==> src/rtl/ransac_fixed.sv <==
`default_nettype none
// ============================================================================
//  Module      : ransac_fixed (package)
//  Description : Shared signed Q16.16 fixed-point type and helpers used by
//                the RANSAC normalisation path.
//  Revision    : 1.0  initial release
// ============================================================================
package ransac_fixed;

   localparam int FRACTION_BITS = 16;
   localparam int VALUE_BITS    = 32;

   typedef logic signed [VALUE_BITS-1:0] fixed_t;

   function automatic int fraction_bits();
      return FRACTION_BITS;
   endfunction

   function automatic int value_bits();
      return VALUE_BITS;
   endfunction

   function automatic fixed_t one();
      return fixed_t'(1) << FRACTION_BITS;
   endfunction

   function automatic fixed_t max_positive();
      return {1'b0, {(VALUE_BITS-1){1'b1}}};
   endfunction

   // Bit index of the most significant set bit, or -1 for an all-zero value.
   function automatic int leading_one_index(fixed_t value);
      int index;
      index = -1;
      for (int i = 0; i < VALUE_BITS; i++) begin
         if (value[i]) index = i;
      end
      return index;
   endfunction

endpackage
`default_nettype wire

==> src/rtl/rsqrt_newton_sequencer_pkg.sv <==
`default_nettype none
// ============================================================================
//  Module      : rsqrt_newton_sequencer_pkg (package)
//  Description : State encoding for the Newton rsqrt request sequencer.
//  Revision    : 1.0  initial release
// ============================================================================
package rsqrt_newton_sequencer_pkg;

   typedef enum logic [2:0] {
      ST_IDLE  = 3'd0,
      ST_SEED  = 3'd1,
      ST_ISSUE = 3'd2,
      ST_WAIT  = 3'd3,
      ST_DONE  = 3'd4
   } seq_state_t;

endpackage
`default_nettype wire

==> src/rtl/rsqrt_newton_sequencer_seed.sv <==
`default_nettype none
// ============================================================================
//  Module      : rsqrt_seed_generator
//  Description : Combinational power-of-two seed for 1/sqrt(x): finds the
//                leading one of x, halves the negated exponent (floor) and
//                shifts one() accordingly, saturating on overflow.
//  Revision    : 1.0  initial release
// ============================================================================
module rsqrt_seed_generator
   import ransac_fixed::*;
(
   input  fixed_t number,
   output fixed_t seed
);

   int msb_index;
   int neg_exponent;
   int shift;

   // Seed = 2^floor(-(p - F)/2); arithmetic shift of a signed int floors.
   always_comb begin
      msb_index    = leading_one_index(number);
      neg_exponent = fraction_bits() - msb_index;
      shift        = neg_exponent >>> 1;
      if (msb_index < 0) begin
         // Zero never reaches the seed stage; pick a harmless saturated value.
         seed = max_positive();
      end else if (shift >= 0) begin
         // The one-bit must stay below the sign bit.
         if (fraction_bits() + shift > value_bits() - 2) begin
            seed = max_positive();
         end else begin
            seed = one() << shift;
         end
      end else begin
         seed = one() >> (-shift);
      end
   end

endmodule
`default_nettype wire

==> src/rtl/rsqrt_newton_sequencer.sv <==
`default_nettype none
// ============================================================================
//  Module      : rsqrt_newton_sequencer
//  Description : Initiator for an external Newton rsqrt iteration unit.
//                Seeds a power-of-two guess, runs up to ITERATIONS passes
//                with a per-pass timeout, and returns 1/sqrt(x).
//  Revision    : 1.0  initial release
// ============================================================================
module rsqrt_newton_sequencer
   import ransac_fixed::*;
   import rsqrt_newton_sequencer_pkg::*;
#(
   parameter int ITERATIONS     = 4,
   parameter int TIMEOUT_CYCLES = 64,
   parameter int RESET_POLARITY = 1
) (
   input  logic                              clock,
   input  logic                              reset,
   input  logic                              input_valid,
   input  fixed_t                            number,
   output logic                              input_ready,
   output logic                              output_valid,
   output fixed_t                            result,
   output logic                              error,
   output logic [$clog2(ITERATIONS+1)-1:0]   iterations_used,
   output logic                              iter_input_valid,
   output fixed_t                            iter_number,
   output fixed_t                            iter_old_guess,
   input  logic                              iter_input_ready,
   input  logic                              iter_output_valid,
   input  fixed_t                            iter_new_guess
);

   localparam int COUNT_W = $clog2(ITERATIONS + 1);
   localparam int WAIT_W  = $clog2(TIMEOUT_CYCLES + 1);
   localparam logic [COUNT_W-1:0] LAST_PASS = COUNT_W'(ITERATIONS - 1);
   localparam logic [WAIT_W-1:0]  LAST_WAIT = WAIT_W'(TIMEOUT_CYCLES - 1);

   // Reset is always synchronous active-high; the polarity setting is inert.
   if (RESET_POLARITY == 0) begin : g_reset_polarity_fixed
   end

   seq_state_t            state;
   seq_state_t            next_state;
   fixed_t                x_latched;
   fixed_t                guess;
   fixed_t                seed;
   fixed_t                pending_result;
   logic                  pending_error;
   logic [COUNT_W-1:0]    pass_count;
   logic [WAIT_W-1:0]     wait_count;

   logic                  x_not_positive;
   logic                  capture;
   logic                  new_is_negative;
   logic                  converged;
   logic                  timed_out;

   rsqrt_seed_generator seed_gen (
      .number (x_latched),
      .seed   (seed)
   );

   assign x_not_positive  = (number <= fixed_t'(0));
   // The first WAIT cycle (wait_count==0) ignores a possibly stale valid.
   assign capture         = (wait_count != '0) && iter_output_valid;
   assign new_is_negative = iter_new_guess[VALUE_BITS-1];
   assign converged       = (iter_new_guess == guess) || (pass_count == LAST_PASS);
   assign timed_out       = (wait_count == LAST_WAIT);

   assign iter_number     = x_latched;
   assign iter_old_guess  = guess;

   // State register.
   always_ff @(posedge clock) begin
      if (reset) begin
         state <= ST_IDLE;
      end else begin
         state <= next_state;
      end
   end

   // Next-state decode.
   always_comb begin
      next_state = state;
      case (state)
         ST_IDLE: begin
            if (input_valid) begin
               next_state = x_not_positive ? ST_DONE : ST_SEED;
            end
         end
         ST_SEED:  next_state = ST_ISSUE;
         ST_ISSUE: begin
            if (iter_input_ready) next_state = ST_WAIT;
         end
         ST_WAIT: begin
            if (capture) begin
               next_state = (new_is_negative || converged) ? ST_DONE : ST_ISSUE;
            end else if (timed_out) begin
               next_state = ST_DONE;
            end
         end
         ST_DONE:  next_state = ST_IDLE;
         default:  next_state = ST_IDLE;
      endcase
   end

   // Moore handshake outputs.
   always_comb begin
      input_ready      = 1'b0;
      iter_input_valid = 1'b0;
      case (state)
         ST_IDLE:  input_ready      = 1'b1;
         ST_ISSUE: iter_input_valid = 1'b1;
         default: begin
            input_ready      = 1'b0;
            iter_input_valid = 1'b0;
         end
      endcase
   end

   // Datapath: operand latch, guess, pass/timeout counters and result registers.
   always_ff @(posedge clock) begin
      if (reset) begin
         x_latched       <= '0;
         guess           <= '0;
         pending_result  <= '0;
         pending_error   <= 1'b0;
         pass_count      <= '0;
         wait_count      <= '0;
         output_valid    <= 1'b0;
         error           <= 1'b0;
         result          <= '0;
         iterations_used <= '0;
      end else begin
         case (state)
            ST_IDLE: begin
               if (input_valid) begin
                  x_latched      <= number;
                  output_valid   <= 1'b0;
                  error          <= 1'b0;
                  pass_count     <= '0;
                  pending_error  <= x_not_positive;
                  pending_result <= '0;
               end
            end
            ST_SEED: begin
               guess         <= seed;
               pass_count    <= '0;
               wait_count    <= '0;
               pending_error <= 1'b0;
            end
            ST_ISSUE: begin
               wait_count <= '0;
            end
            ST_WAIT: begin
               if (capture) begin
                  pass_count <= pass_count + 1'b1;
                  wait_count <= '0;
                  if (new_is_negative) begin
                     pending_error  <= 1'b1;
                     pending_result <= '0;
                  end else if (converged) begin
                     pending_error  <= 1'b0;
                     pending_result <= iter_new_guess;
                  end else begin
                     guess <= iter_new_guess;
                  end
               end else begin
                  wait_count <= wait_count + 1'b1;
                  if (timed_out) begin
                     pending_error  <= 1'b1;
                     pending_result <= guess;
                  end
               end
            end
            ST_DONE: begin
               output_valid    <= 1'b1;
               result          <= pending_result;
               error           <= pending_error;
               iterations_used <= pass_count;
            end
            default: begin
               output_valid <= output_valid;
            end
         endcase
      end
   end

endmodule
`default_nettype wire

==> config.mk <==
export PLATFORM = asap7
export DESIGN_NAME = rsqrt_newton_sequencer
export DESIGN_NICKNAME = d
export VERILOG_FILES = /design/src/rtl/ransac_fixed.sv /design/src/rtl/rsqrt_newton_sequencer_pkg.sv /design/src/rtl/rsqrt_newton_sequencer_seed.sv /design/src/rtl/rsqrt_newton_sequencer.sv
export SDC_FILE = /design/constraint.sdc
export NUM_CORES = 1
export LEC_CHECK = 0
export BUFFER_PORTS_ARGS = -buffer_cell BUFx2_ASAP7_75t_R
export CORE_MARGIN = 1.2
export CORE_UTILIZATION = 35
export CORNER = TC
export CTS_BUF_LIST = BUFx8_ASAP7_75t_R
export CTS_CLUSTER_DIAMETER = 5
export DETAILED_ROUTE_END_ITERATION = 10
export GPL_TIMING_DRIVEN = 1
export PLACE_DENSITY = 0.56
export SETUP_SLACK_MARGIN = 50.0
export SYNTH_ARGS = -nofsm -noshare
export SYNTH_HDL_FRONTEND = slang
export SYNTH_SLANG_ARGS = --single-unit
==> constraint.sdc <==
# times in ps, capacitances in fF
create_clock -name clock -period 1060 [get_ports clock]
set_input_delay 106 -clock clock [delete_from_list [all_inputs] [get_ports clock]]
set_output_delay 106 -clock clock [all_outputs]
set_load 2 [all_outputs]
-- Yosys cells after proc, flatten, opt, wreduce, memory -nomap -nowiden
Cells that the tools add are included.
- add/subtract/negate cells: 5
- reduce and logical (&&, ||, !) cells: 18
- equal/unequal tests: 14
- multiplexer cells: 68
- $lt $le $gt $ge: 4
- shift operators: 2
- operator list (cell ; number):
    2-to-1 mux 32 bit ; 43
    one-hot mux 32 bit (2 select lines) ; 2
    adder 6 x 31 -> 32 bit, first input constant ; 1
    equality test 32 bit ; 1
    greater-than comparator 32 x 6 -> 1 bit, second input constant ; 1
    <= comparator 32 x 1 -> 1 bit, second input constant ; 1
    less-than comparator 32 x 1 -> 1 bit, second input constant ; 1
    negator 31 -> 32 bit ; 1
    left shift 17 x 32 -> 32 bit, first input constant ; 1
    right shift 17 x 32 -> 32 bit, first input constant ; 1
    subtractor 6 x 32 -> 32 bit, first input constant ; 1
    >= comparator 31 x 1 -> 1 bit, second input constant ; 1
    2-to-1 mux 3 bit ; 8
    one-hot mux 7 bit (2 select lines) ; 1
    one-hot mux 3 bit (4 select lines) ; 1
    AND reduction 4 bit ; 3
    inequality test 2 bit, second input constant ; 5
    equality test 3 x 2 -> 1 bit, second input constant ; 3
    one-hot mux 3 bit (3 select lines) ; 1
    2-to-1 mux 1 bit ; 8
    nonzero test 2 bit ; 4
    adder 7 x 1 -> 7 bit, second input constant ; 1
    equality test 7 x 6 -> 1 bit, second input constant ; 1
    2-to-1 mux 7 bit ; 1
    other kinds (15) ; 19
- output and inout port bits: 103
- logic and storage cells: 122
- input port bits: 69
- register bits after elaboration: 147

-- Depth between registers and ports, before layout
Gate-level depths: netlist of run 1.
- depth in word-level cells: 39
- depth in mapped cells: 12
- gate-level depth less buffers: 10

-- By module
A second synthesis of run 1 with hierarchy kept.
- cell total of the unflattened synthesis: 978
- area total of the unflattened synthesis: 118.623 um^2
- modules (own cells, without submodules) (module ; cells an instance ; area an instance (um^2) ; instances ; sequential area each (um^2)):
    rsqrt_newton_sequencer ; 826 ; 104.539 ; 1 ; 42.865
    rsqrt_seed_generator ; 152 ; 14.084 ; 1 ; 0.000

-- Least setup slack after synthesis of run 1
No wires, ideal clock.
- kind: input-to-reg
- start: input port iter_new_guess[14]
- end: register guess[14] (netlist: iter_old_guess[14])
- arrival time: 426.5 ps
- setup slack: 613.4 ps
- stages on the path: 12
- path through: XNOR2x2 OR4x1 OR5x1 OR4x1 OA21x2 OR3x1 BUFx6f NAND2x2 OR2x6 BUFx12f AO21x1 OA211x2
- word-level cells in the longest chain between the ends: 4
- elaborated cells on any way between the ends: 8
- RTL lines (item ; line ; RTL):
    start, declared ; rsqrt_newton_sequencer.sv:31 ; input fixed_t iter_new_guess
    equality test 32 bit or 2-to-1 mux 32 bit (tied branches) ; rsqrt_newton_sequencer.sv:68, rsqrt_newton_sequencer.sv:163 ;
    logical OR 1 bit or 2-to-1 mux 32 bit (tied branches) ; rsqrt_newton_sequencer.sv:68, rsqrt_newton_sequencer.sv:160 ;
    inequality test 2 bit (no source line) or 2-to-1 mux 32 bit (tied branches) ; -- ;
    AND reduction 4 bit (no source line) or one-hot mux 32 bit (2 select lines) (tied branches) ; -- ;
    end signal, assigned ; rsqrt_newton_sequencer.sv:167 ; guess <= iter_new_guess;
    end, declared ; rsqrt_newton_sequencer.sv:46 ; fixed_t guess;
Several ways; a longest one is shown, not always the timed one. The select of a mux whose other input is x is not followed.
A chain may end at the register's enable or synchronous reset.

-- Final worst setup path of run 1
- start: register guess[19] (netlist: iter_old_guess[19])
- end: register guess[18] (netlist: iter_old_guess[18])
- word-level cells in the longest chain between the ends: 4
- RTL lines (item ; line ; RTL):
    equality test 32 bit ; rsqrt_newton_sequencer.sv:68 ; assign converged = (iter_new_guess == guess) || (pass_count == LAST_PASS);
    logical OR 1 bit ; rsqrt_newton_sequencer.sv:68 ;
    inequality test 2 bit (no source line) ; -- ;
    AND reduction 4 bit (no source line) ; -- ;
No other way between the ends.

==> results of run 1 <==
==> metal layers <==
layer / part of all wire, % / track usage, %
M3: 45 / 15.2
M4: 9.2 / 2.81
M5: 4.1 / 2.81
M6: 0 / 0
M7: 0 / 0
M2: 41 / 19.2
==> synthesized netlist by cell type, types with 5 or more instances <==
library cell and number:
DFFHQNx1 144, INVx1 128, AO21x1 96, OA211x2 93
NAND2x1 86, AND3x1 58, BUFx2 58, AO221x1 40
AND2x2 21, OA21x2 18, OR3x1 18, OR4x1 15
XNOR2x2 12, AND4x1 10, AOI21x1 10, NOR2x1 8
OAI21x1 8, AND5x1 7, OAI22x1 7, OR5x1 7
AO22x1 6, AOI221x1 6, XNOR2x1 5
==> placed cells by master, fill, tap and decap left out, types with 15 or more instances in the layout <==
cell type	netlist	layout
AND3x1	58	58
DFFHQNx1	144	144
BUFx2	58	169
OR4x1	15	15
AO221x1	40	40
AND2x2	21	21
INVx1	128	128
OA21x2	18	18
OA211x2	93	93
AO21x1	96	95
OR3x1	18	18
BUFx8	0	19
NAND2x1	86	86
==> area by class of cell <==
class,instances,area (sq um),share of cell area [%]
multi-input cells,555,59.5,46.4
clock inverters,13,1.27,0.988
flip-flops and latches,144,42.0,32.7
inverters,128,5.63,4.38
tie cells,2,0.0875,0.0682
clock buffers,19,3.32,2.59
repair buffers,174,12.8,9.94
well taps,130,3.79,2.95
==> metrics by stage <==
stage	total power, uW	setup WS, ps
global route	989	467
global placement	824	425
finish	951	487
detailed placement	824	424
CTS	954	490
floorplan	732	613
==> registers in the layout (all words and copies together) (netlist names) <==
signal / cells
output_valid: 1
iter_old_guess: 31
wait_count: 7
pending_error: 1
result: 31
pass_count: 3
iter_number: 32
state: 3
pending_result: 31
iterations_used: 3
error: 1
==> report_power, final <==
group,total (uW),internal (uW),switching (uW)
clock,132,65.9,66.4
sequential,299,255,43.5
combinational,520,255,265
total,951,576,375
==> worst register-to-register path: stages, from the launching register on <==
cell	delay, ps
DFFHQNx1	65
XNOR2x1	30
OR5x1	49
OR5x1	39
OR4x1	38
OA21x2	29
OR3x1	103
NAND2x2	99
OR2x6	56
AO221x1	27
AND3x1	25
==> cell families (layout without fill, tap and decap cells) <==
group,count (synthesis),count (layout),synth area share (%)
AND/OR/NAND/NOR,239,239,19.7
XOR/XNOR,19,19,2.79
AO/OA/AOI/OAI,297,297,30.6
buffers and inverters,191,334,9.37
flip-flops,144,144,37.5
other,1,2,0.0390
==> worst paths after layout <==
| kind | from | endpoint | slack [ps] |
|---|---|---|---|
| min reg2reg | output_valid$_SDFFE_PP0P_ | output_valid$_SDFFE_PP0P_ | 67 |
| max | iter_old_guess[19]$_SDFFE_PP0P_ | iter_old_guess[18]$_SDFFE_PP0P_ | 487 |
| max reg2reg | iter_old_guess[19]$_SDFFE_PP0P_ | iter_old_guess[18]$_SDFFE_PP0P_ | 487 |
| min | output_valid$_SDFFE_PP0P_ | output_valid$_SDFFE_PP0P_ | 67 |
==> flow_summary.toml, run 1 <==
[run_status]
run_status = "finished clean"

[worst_setup_path]
crit_chain = "XNOR2x1, OR5x1, OR5x1, OR4x1, OA21x2, OR3x1, NAND2x2, OR2x6, AO221x1, AND3x1"
cp_top_family = "simple AND/OR/NAND/NOR gates"
worstPathRequired_ps = 1111
crit_top_cell = "OR5x1"
path_buf_inv = 0
start_kind = "register"
cpMaxStageDelayCell = "OR3x1"
cp_data_arrival_time_ps = 623
critPathKind = "register to register"
cp-end-kind = "register"
crit_path_max_fanout = 27
critical_path.max_stage_delay_ps = 102
path_depth = 10
rr_worst_depth = 10

[detailed_routing]
drc = 0
routedWlPerCell_um = 2.43
routed_via_density = 7.48
ant_nets = 0
wl_m3_mm = 1.28
firstDrtPassIters = 4
finalWirelength_mm = 2.83
drt-m2-wl_mm = 1.17
wl_m4_um = 261
drtIter0Drc = 219
vias = 8715

[clock_network]
cts_hold_buf = 0
cts.htree.levels = 4
clk_path_buf_depth = 2
clock-sinks = 144
root_buffer = "BUFx8"
clock_latency_ps = 65
cts_tree = "built"
ctsResizeCount = 0
clkTransAtPathRegs_ps = 17
cts_setup_buffers = 0
numCtsBuffers = 17

[layout]
area_growth_pct = 14.6
final_cells = 1165
n_fill_cell = 1634
antenna_cells = 0
final_util_pct = 41.0
nNetsFinal = 1091
layout-drive-gt1-share_pct = 35.3
final_area_sq_um = 128

[logic_synthesis]
syn-cell-area_sq_um = 112
avgSynthCellArea_sq_um = 0.126
yosysTopAreaCellShare_pct = 37.5
synth.area.top_cells = "DFFHQNx1 37%, OA211x2 9.7%, AO21x1 7.5%"
synth_warnings = 1
synth_area_leader_cell = "DFFHQNx1"
postSynth.asyncResetShare_pct = 0
synthFlopType = "DFFHQNx1"
seq_area_frac_synth_pct = 37.5
syn-instance-count = 891
synth.distinct_cells = 39
ys_ff_latch = 144

[placed_design]
placedCellCount = 1133
place_area_sq_um = 124
io_buffers = 169
finalWeightedCongestion = 0.550
hpwl_mm = 2.07

[sta]
post-route-period-util_pct = 54.0
finClkSkew_ps = 5.63
worst-slew-pin-transition_ps = 236
fmax_mhz = 1750
finalSetupTns_ps = 0
finalCriticalPeriod_ps = 573
relSlewSlack_pct = 26.1
setup_violations = 0
rsz0062_at_grt = "no"
slew_violations = 0
worst_hold_slack_ps = 66.5
hold_viol_final = 0

[floorplan]
start_util_pct = 35.8
design.die.area_sq_um = 412
io_pins = 172
die_h_um = 20.3
die_x_um = 20.3
coreArea_sq_um = 313
rows = 65

[hold_path]
min_path_cells = 2
min_path_type = "register to register"

[grt]
grt_usage_pct = 8.19
grt_max_degree = 95
grt_pass1_wl_mm = 4.27
overflow = 0
grt_pass1_vias = 7912

[flow_run]
drv_cap = 0

[power_and_ir_drop]
irDropWorstVdd_v = 0.00218
cellLeakagePower_uw = 0.110
power_density_nw_per_um2 = 7410
No activity file was read; power rests on OpenSTA's default activity.
==> inputs of run 2 (changes only) <==
Settings changed: ABC_AREA set to 1, PLACE_DENSITY 0.56 to 0.58.
Clock period 1060 ps to 507 ps, I/O delays scaled along.
==> flow_summary.toml, run 2 <==
[run_status]
run_status = "finished clean"

[hold_path]
hold_end = "iter_number[20]$_SDFFE_PP0P_"
min_path_cells = 2
min_from = "number[20]"
min_path_type = "input pin to register"

[layout]
final_util_pct = 41.7
layout_common_cells = "169 x BUFx2, 155 x INVx1, 143 x DFFHQNx1"
mostFrequentLayoutCell = "BUFx2"
largest_reg_flops = 32
area_growth_pct = 17.3
layout-drive-gt1-share_pct = 41.4
final_area_sq_um = 134
nNetsFinal = 1151
antenna_cells = 0

[sta]
finClkSkew_ps = 5.77
finalSetupTns_ps = 0
post-route-period-util_pct = 88.7
fmax_mhz = 2220
setup_violations = 0
rsz0062_at_grt = "yes"
slew_violations = 0
finalCriticalPeriod_ps = 450
hold_viol_final = 0
relSlewSlack_pct = 40.9
worst-slew-pin-transition_ps = 189
worst_hold_slack_ps = 8.48

[worst_setup_path]
regToRegStartpoint = "iter_number[1]$_SDFFE_PP0P_"
critPathKind = "register to register"
crit_path_max_fanout = 4
reg2reg_to = "iter_old_guess[12]$_SDFFE_PP0P_"
cp-end-kind = "register"
critPathLaunch = "iter_number[1]$_SDFFE_PP0P_"
start_kind = "register"
cpMaxStageDelayCell = "DFFHQNx1"
critical_path.max_stage_delay_ps = 68
rr_worst_depth = 21
worstPathRequired_ps = 557
crit_chain = "INVx4, OAI21x1, AOI21x1, OAI21x1, AOI21x1, OAI21x1, AOI21x1, OAI21x1, AOI21x1, OAI21x1, AOI21x1, OAI21x1, AOI21x1, OAI21x1, NAND2x2, NOR2x2, NAND2x2, AND2x4, NAND2x2, OR3x1, AOI21x1"
ff2ff_setup_slack_ps = 57
cp_data_arrival_time_ps = 500

[power_and_ir_drop]
comb_power_share_pct = 54.9
p_sw_uw = 866
irDropWorstVdd_v = 0.00410
power.total_uw = 2040
swShare_pct = 42.4
power_density_nw_per_um2 = 15300
intPower_uw = 1180
cellLeakagePower_uw = 0.118
clock_power_share_pct = 14.1
pwr-share-seq_pct = 30.9

[floorplan]
start_util_pct = 35.6
die_x_um = 20.4
die_h_um = 20.4
coreArea_sq_um = 320
design.die.area_sq_um = 418
rows = 66
io_pins = 172

[clock_network]
cts_tree = "built"
clock_latency_ps = 65
numCtsBuffers = 17
root_buffer = "BUFx8"
cts.htree.levels = 4
clk_path_buf_depth = 2
clock-sinks = 144
clkTransAtPathRegs_ps = 20

[detailed_routing]
drc = 0
firstDrtPassIters = 4
finalWirelength_mm = 2.81
drtIter0Drc = 281
vias = 8640
wl_m3_mm = 1.25
routed_via_density = 7.05
drt-m2-wl_mm = 1.19
ant_nets = 0
wl_m4_um = 248
routedWlPerCell_um = 2.29

[logic_synthesis]
synthFlopType = "DFFHQNx1"
synthTopCellsByCount = "157 x INVx1, 144 x DFFHQNx1, 124 x OA21x2, 69 x NAND2x1, 60 x AOI21x1"
seq_area_frac_synth_pct = 36.8
yosysMostFrequentCell = "INVx1"
avgSynthCellArea_sq_um = 0.123
yosysTopAreaCellShare_pct = 36.8
ys_ff_latch = 144
synth_warnings = 1
synth.area.top_cells = "DFFHQNx1 37%, OA21x2 11%, AOI21x1 6.1%"
syn-cell-area_sq_um = 114
syn-instance-count = 928
postSynth.asyncResetShare_pct = 0
synth_area_leader_cell = "DFFHQNx1"
synth.distinct_cells = 38

[flow_run]
drv_cap = 0

[placed_design]
hpwl_mm = 2.09
io_buffers = 169
finalWeightedCongestion = 0.584
place_area_sq_um = 128

[grt]
grt_usage_pct = 8.06
overflow = 0
grt_pass1_wl_mm = 4.29
grt_max_degree = 58
grt_pass1_vias = 8203
## run 2: changes by cell type after synthesis, sizes merged, moves of 12 or more
cell and delta:
AOI21 +50, NOR2 +12, AND3 -35, AO221 -31, AO32 +30, AO21 -42
OA21 +106, INV +43, OA211 -62
## run 2: how the worst max path moves through the flow
stage / end / slack [ps] / cells past startpoint
2_1_floorplan: iter_old_guess[11]$_SDFFE_PP0P_ / 75 / 23
3_3_place_gp: iter_old_guess[11]$_SDFFE_PP0P_ / 52 / 22
3_5_place_dp: iter_old_guess[8]$_SDFFE_PP0P_ / 46 / 12
4_1_cts: iter_old_guess[11]$_SDFFE_PP0P_ / 53 / 22
5_1_grt: iter_old_guess[11]$_SDFFE_PP0P_ / 38 / 23
6_report: iter_old_guess[12]$_SDFFE_PP0P_ / 57 / 21
## run 2: cell families (layout without fill, tap and decap cells)
family / count (synthesis) / in the layout / synth area share (%)
other cells: 1 / 2 / 0.0384
simple gates: 185 / 185 / 15.6
buf+inv: 228 / 393 / 10.5
compound gates: 356 / 356 / 35.0
flops: 144 / 144 / 36.8
xor+xnor: 14 / 14 / 1.99
## run 2: repair_timing
| action | CTS | global route |
|---|---|---|
| hold buffers | 0 | 0 |
| gates resized for setup | 0 | 2 |
| setup buffers | 2 | 4 |
| endpoints found under the setup margin | 1 | 15 |
| pin swaps | 0 | 18 |
## run 2: stage by stage
stage	cells	setup slack [ps]
2_1_floorplan	929	74.7
3_3_place_gp	1189	52.3
3_5_place_dp	1189	45.9
4_1_cts	1222	53.0
5_1_grt	1226	38.2
6_report	1226	57.3
## run 2: critical path, delay by kind of cell, from the launching register on
kind / cells / cell delay [ps]
compound gates: 14 / 206
buf+inv: 1 / 13
flops: 1 / 68
simple gates: 6 / 146
## run 2: layer usage
layer  vias up  global-route usage, %  share of wire [%]
M7           -                      0                  0
M6           0                      0                  0
M5           0                   2.44                4.1
M4         104                   2.99                8.8
M3         424                   15.1                 45
M2        4639                   18.9                 42
M1        3473                      -                  -
## run 2: final cells by class
class                   count  area (sq um)
repair buffers            191          14.4
tie cells                   2        0.0875
clock buffers              17          2.97
fillers                  1655           187
multi-input cells         555          60.1
flip-flops and latches    144          42.0
inverters                 171          7.76
clock inverters            14          2.57
well taps                 132          3.85
## run 2: power groups by stage
stage	sequential [uW]	combinational (uW)	clock, uW
6_report	632	1120	288
5_1_grt	640	1190	301
4_1_cts	633	1120	291
3_3_place_gp	647	1110	0
3_5_place_dp	647	1110	0
2_1_floorplan	634	925	0
==> inputs of run 3 (changes only) <==
Settings changed: ABC_AREA 1 to unset, PLACE_DENSITY 0.58 to 0.68.
==> flow_summary.toml, run 3 (same netlist as run 1, synthesis figures left out) <==
[placed_design]
hpwl_mm = 2.07
finalWeightedCongestion = 0.564
io_buffers = 169
preCtsSetupSlack_ps = 62.5
place_area_sq_um = 125

[sta]
post-route-period-util_pct = 87.6
relSlewSlack_pct = 40.7
fmax_mhz = 2250
rsz0062_at_grt = "no"
setup_violations = 0
hold_viol_final = 0
worst-slew-pin-transition_ps = 190
finalCriticalPeriod_ps = 444
finalSetupTns_ps = 0
fin_ws_ps = 63.1
slew_violations = 0
finClkSkew_ps = 6.82

[clock_network]
ctsResizeCount = 0
numCtsBuffers = 17
cts_tree = "built"
cts_hold_buf = 0
cts_setup_buffers = 0
clkTransAtPathRegs_ps = 22
clock-sinks = 144
root_buffer = "BUFx8"
clk_path_buf_depth = 2
cts.htree.levels = 4
clock_latency_ps = 66

[worst_setup_path]
regToRegStartpoint = "iter_old_guess[19]$_SDFFE_PP0P_"
crit_top_cell = "OR5x1"
cp-end-kind = "register"
reg2reg_to = "pending_result[15]$_SDFFE_PP0P_"
cp_data_arrival_time_ps = 504
critical_path.max_stage_delay_ps = 65
crit_path_max_fanout = 24
start_kind = "register"
path_buf_inv = 1
cpMaxStageDelayCell = "DFFHQNx1"
ff2ff_setup_slack_ps = 63
rr_worst_depth = 10
crit_chain = "XNOR2x1, OR5x1, OR5x1, OR4x1, OA21x2, OR2x2, AO21x2, BUFx6f, AO221x1, AND3x1"
worstPathRequired_ps = 567
cp_top_family = "simple AND/OR/NAND/NOR gates"
critPathKind = "register to register"

[detailed_routing]
drc = 0
drt-m2-wl_mm = 1.13
wl_m3_mm = 1.22
vias = 8828
routed_via_density = 7.53
finalWirelength_mm = 2.82
firstDrtPassIters = 4
drtIter0Drc = 365
wl_m4_um = 345
routedWlPerCell_um = 2.40
ant_nets = 0

[power_and_ir_drop]
irDropWorstVdd_v = 0.00407
cellLeakagePower_uw = 0.112
comb_power_share_pct = 54.4
intPower_uw = 1190
pwr-share-seq_pct = 31.2
swShare_pct = 40.3
clock_power_share_pct = 14.4
power_density_nw_per_um2 = 15400
p_sw_uw = 805

[layout]
nNetsFinal = 1099
mostFrequentLayoutCell = "BUFx2"
largest_reg_flops = 32
antenna_cells = 0
layout-drive-gt1-share_pct = 35.8
layout_common_cells = "169 x BUFx2, 144 x DFFHQNx1, 128 x INVx1"
n_fill_cell = 1539
final_util_pct = 41.6
final_area_sq_um = 130
area_growth_pct = 16.1

[floorplan]
io_pins = 172
design.die.area_sq_um = 412
die_x_um = 20.3
start_util_pct = 35.8
rows = 65
coreArea_sq_um = 313
die_h_um = 20.3

[grt]
grt_pass1_wl_mm = 4.31
grt_pass1_vias = 8081
grt_max_degree = 81
grt_usage_pct = 8.16
overflow = 0

[hold_path]
min_path_type = "input pin to register"
min_path_cells = 2
hold_end = "iter_number[20]$_SDFFE_PP0P_"
min_from = "number[20]"

[flow_run]
drv_cap = 0

[run_status]
run_status = "finished clean"
==> run 3: cell types whose count changed in the layout (fill, tap and decap cells not counted), moves of 31 or more <==
| cell | delta |
|---|---|
| AOI21x1 | -50 |
| OA21x2 | -106 |
| OA211x2 | +62 |
| AO21x1 | +41 |
| AO221x1 | +31 |
| AND3x1 | +35 |
==> run 3: metal layers <==
metal	vias up	GRT usage [%]	part of all wire (%)
M6	0	0	0
M1	3446	-	-
M2	4706	19.6	40
M3	587	14.4	43
M7	-	0	0
M5	2	2.64	4.5
M4	87	3.49	12
==> run 3: worst max-delay path by stage <==
stage | end | start | cells past startpoint
CTS | pending_result[15]$_SDFFE_PP0P_ | iter_old_guess[19]$_SDFFE_PP0P_ | 10
global route | pending_result[16]$_SDFFE_PP0P_ | iter_old_guess[19]$_SDFFE_PP0P_ | 10
floorplan | iter_old_guess[14]$_SDFFE_PP0P_ | iter_old_guess[19]$_SDFFE_PP0P_ | 12
global placement | pending_result[11]$_SDFFE_PP0P_ | iter_new_guess[19] | 11
finish | pending_result[15]$_SDFFE_PP0P_ | iter_old_guess[19]$_SDFFE_PP0P_ | 10
detailed placement | pending_result[9]$_SDFFE_PP0P_ | iter_new_guess[19] | 11
==> run 3: cell type report <==
type	instances	area, sq um	area share [%]
tie	2	0.0875	0.0673
tap	130	3.79	2.91
sequential	144	42.0	32.3
multi-input combinational	555	59.5	45.8
timing repair buffer	182	13.7	10.5
clock buffer	17	2.97	2.29
inverter	128	5.63	4.33
clock inverter	15	2.39	1.84
==> run 3: power groups by stage <==
stage	Combinational [uW]	Clock, uW	Sequential, uW
floorplan	907	0	623
global placement	1080	0	637
detailed placement	1080	0	637
CTS	1090	291	623
global route	1140	300	630
finish	1090	289	623
==> run 3: through the flow <==
stage	std cells	hold slack [ps]	power, uW
after floorplan	892	63.9	1530
after global placement	1141	66.0	1720
after detailed placement	1141	66.5	1720
after CTS	1173	12.7	2000
after global routing	1173	11.6	2070
final	1173	15.3	2000
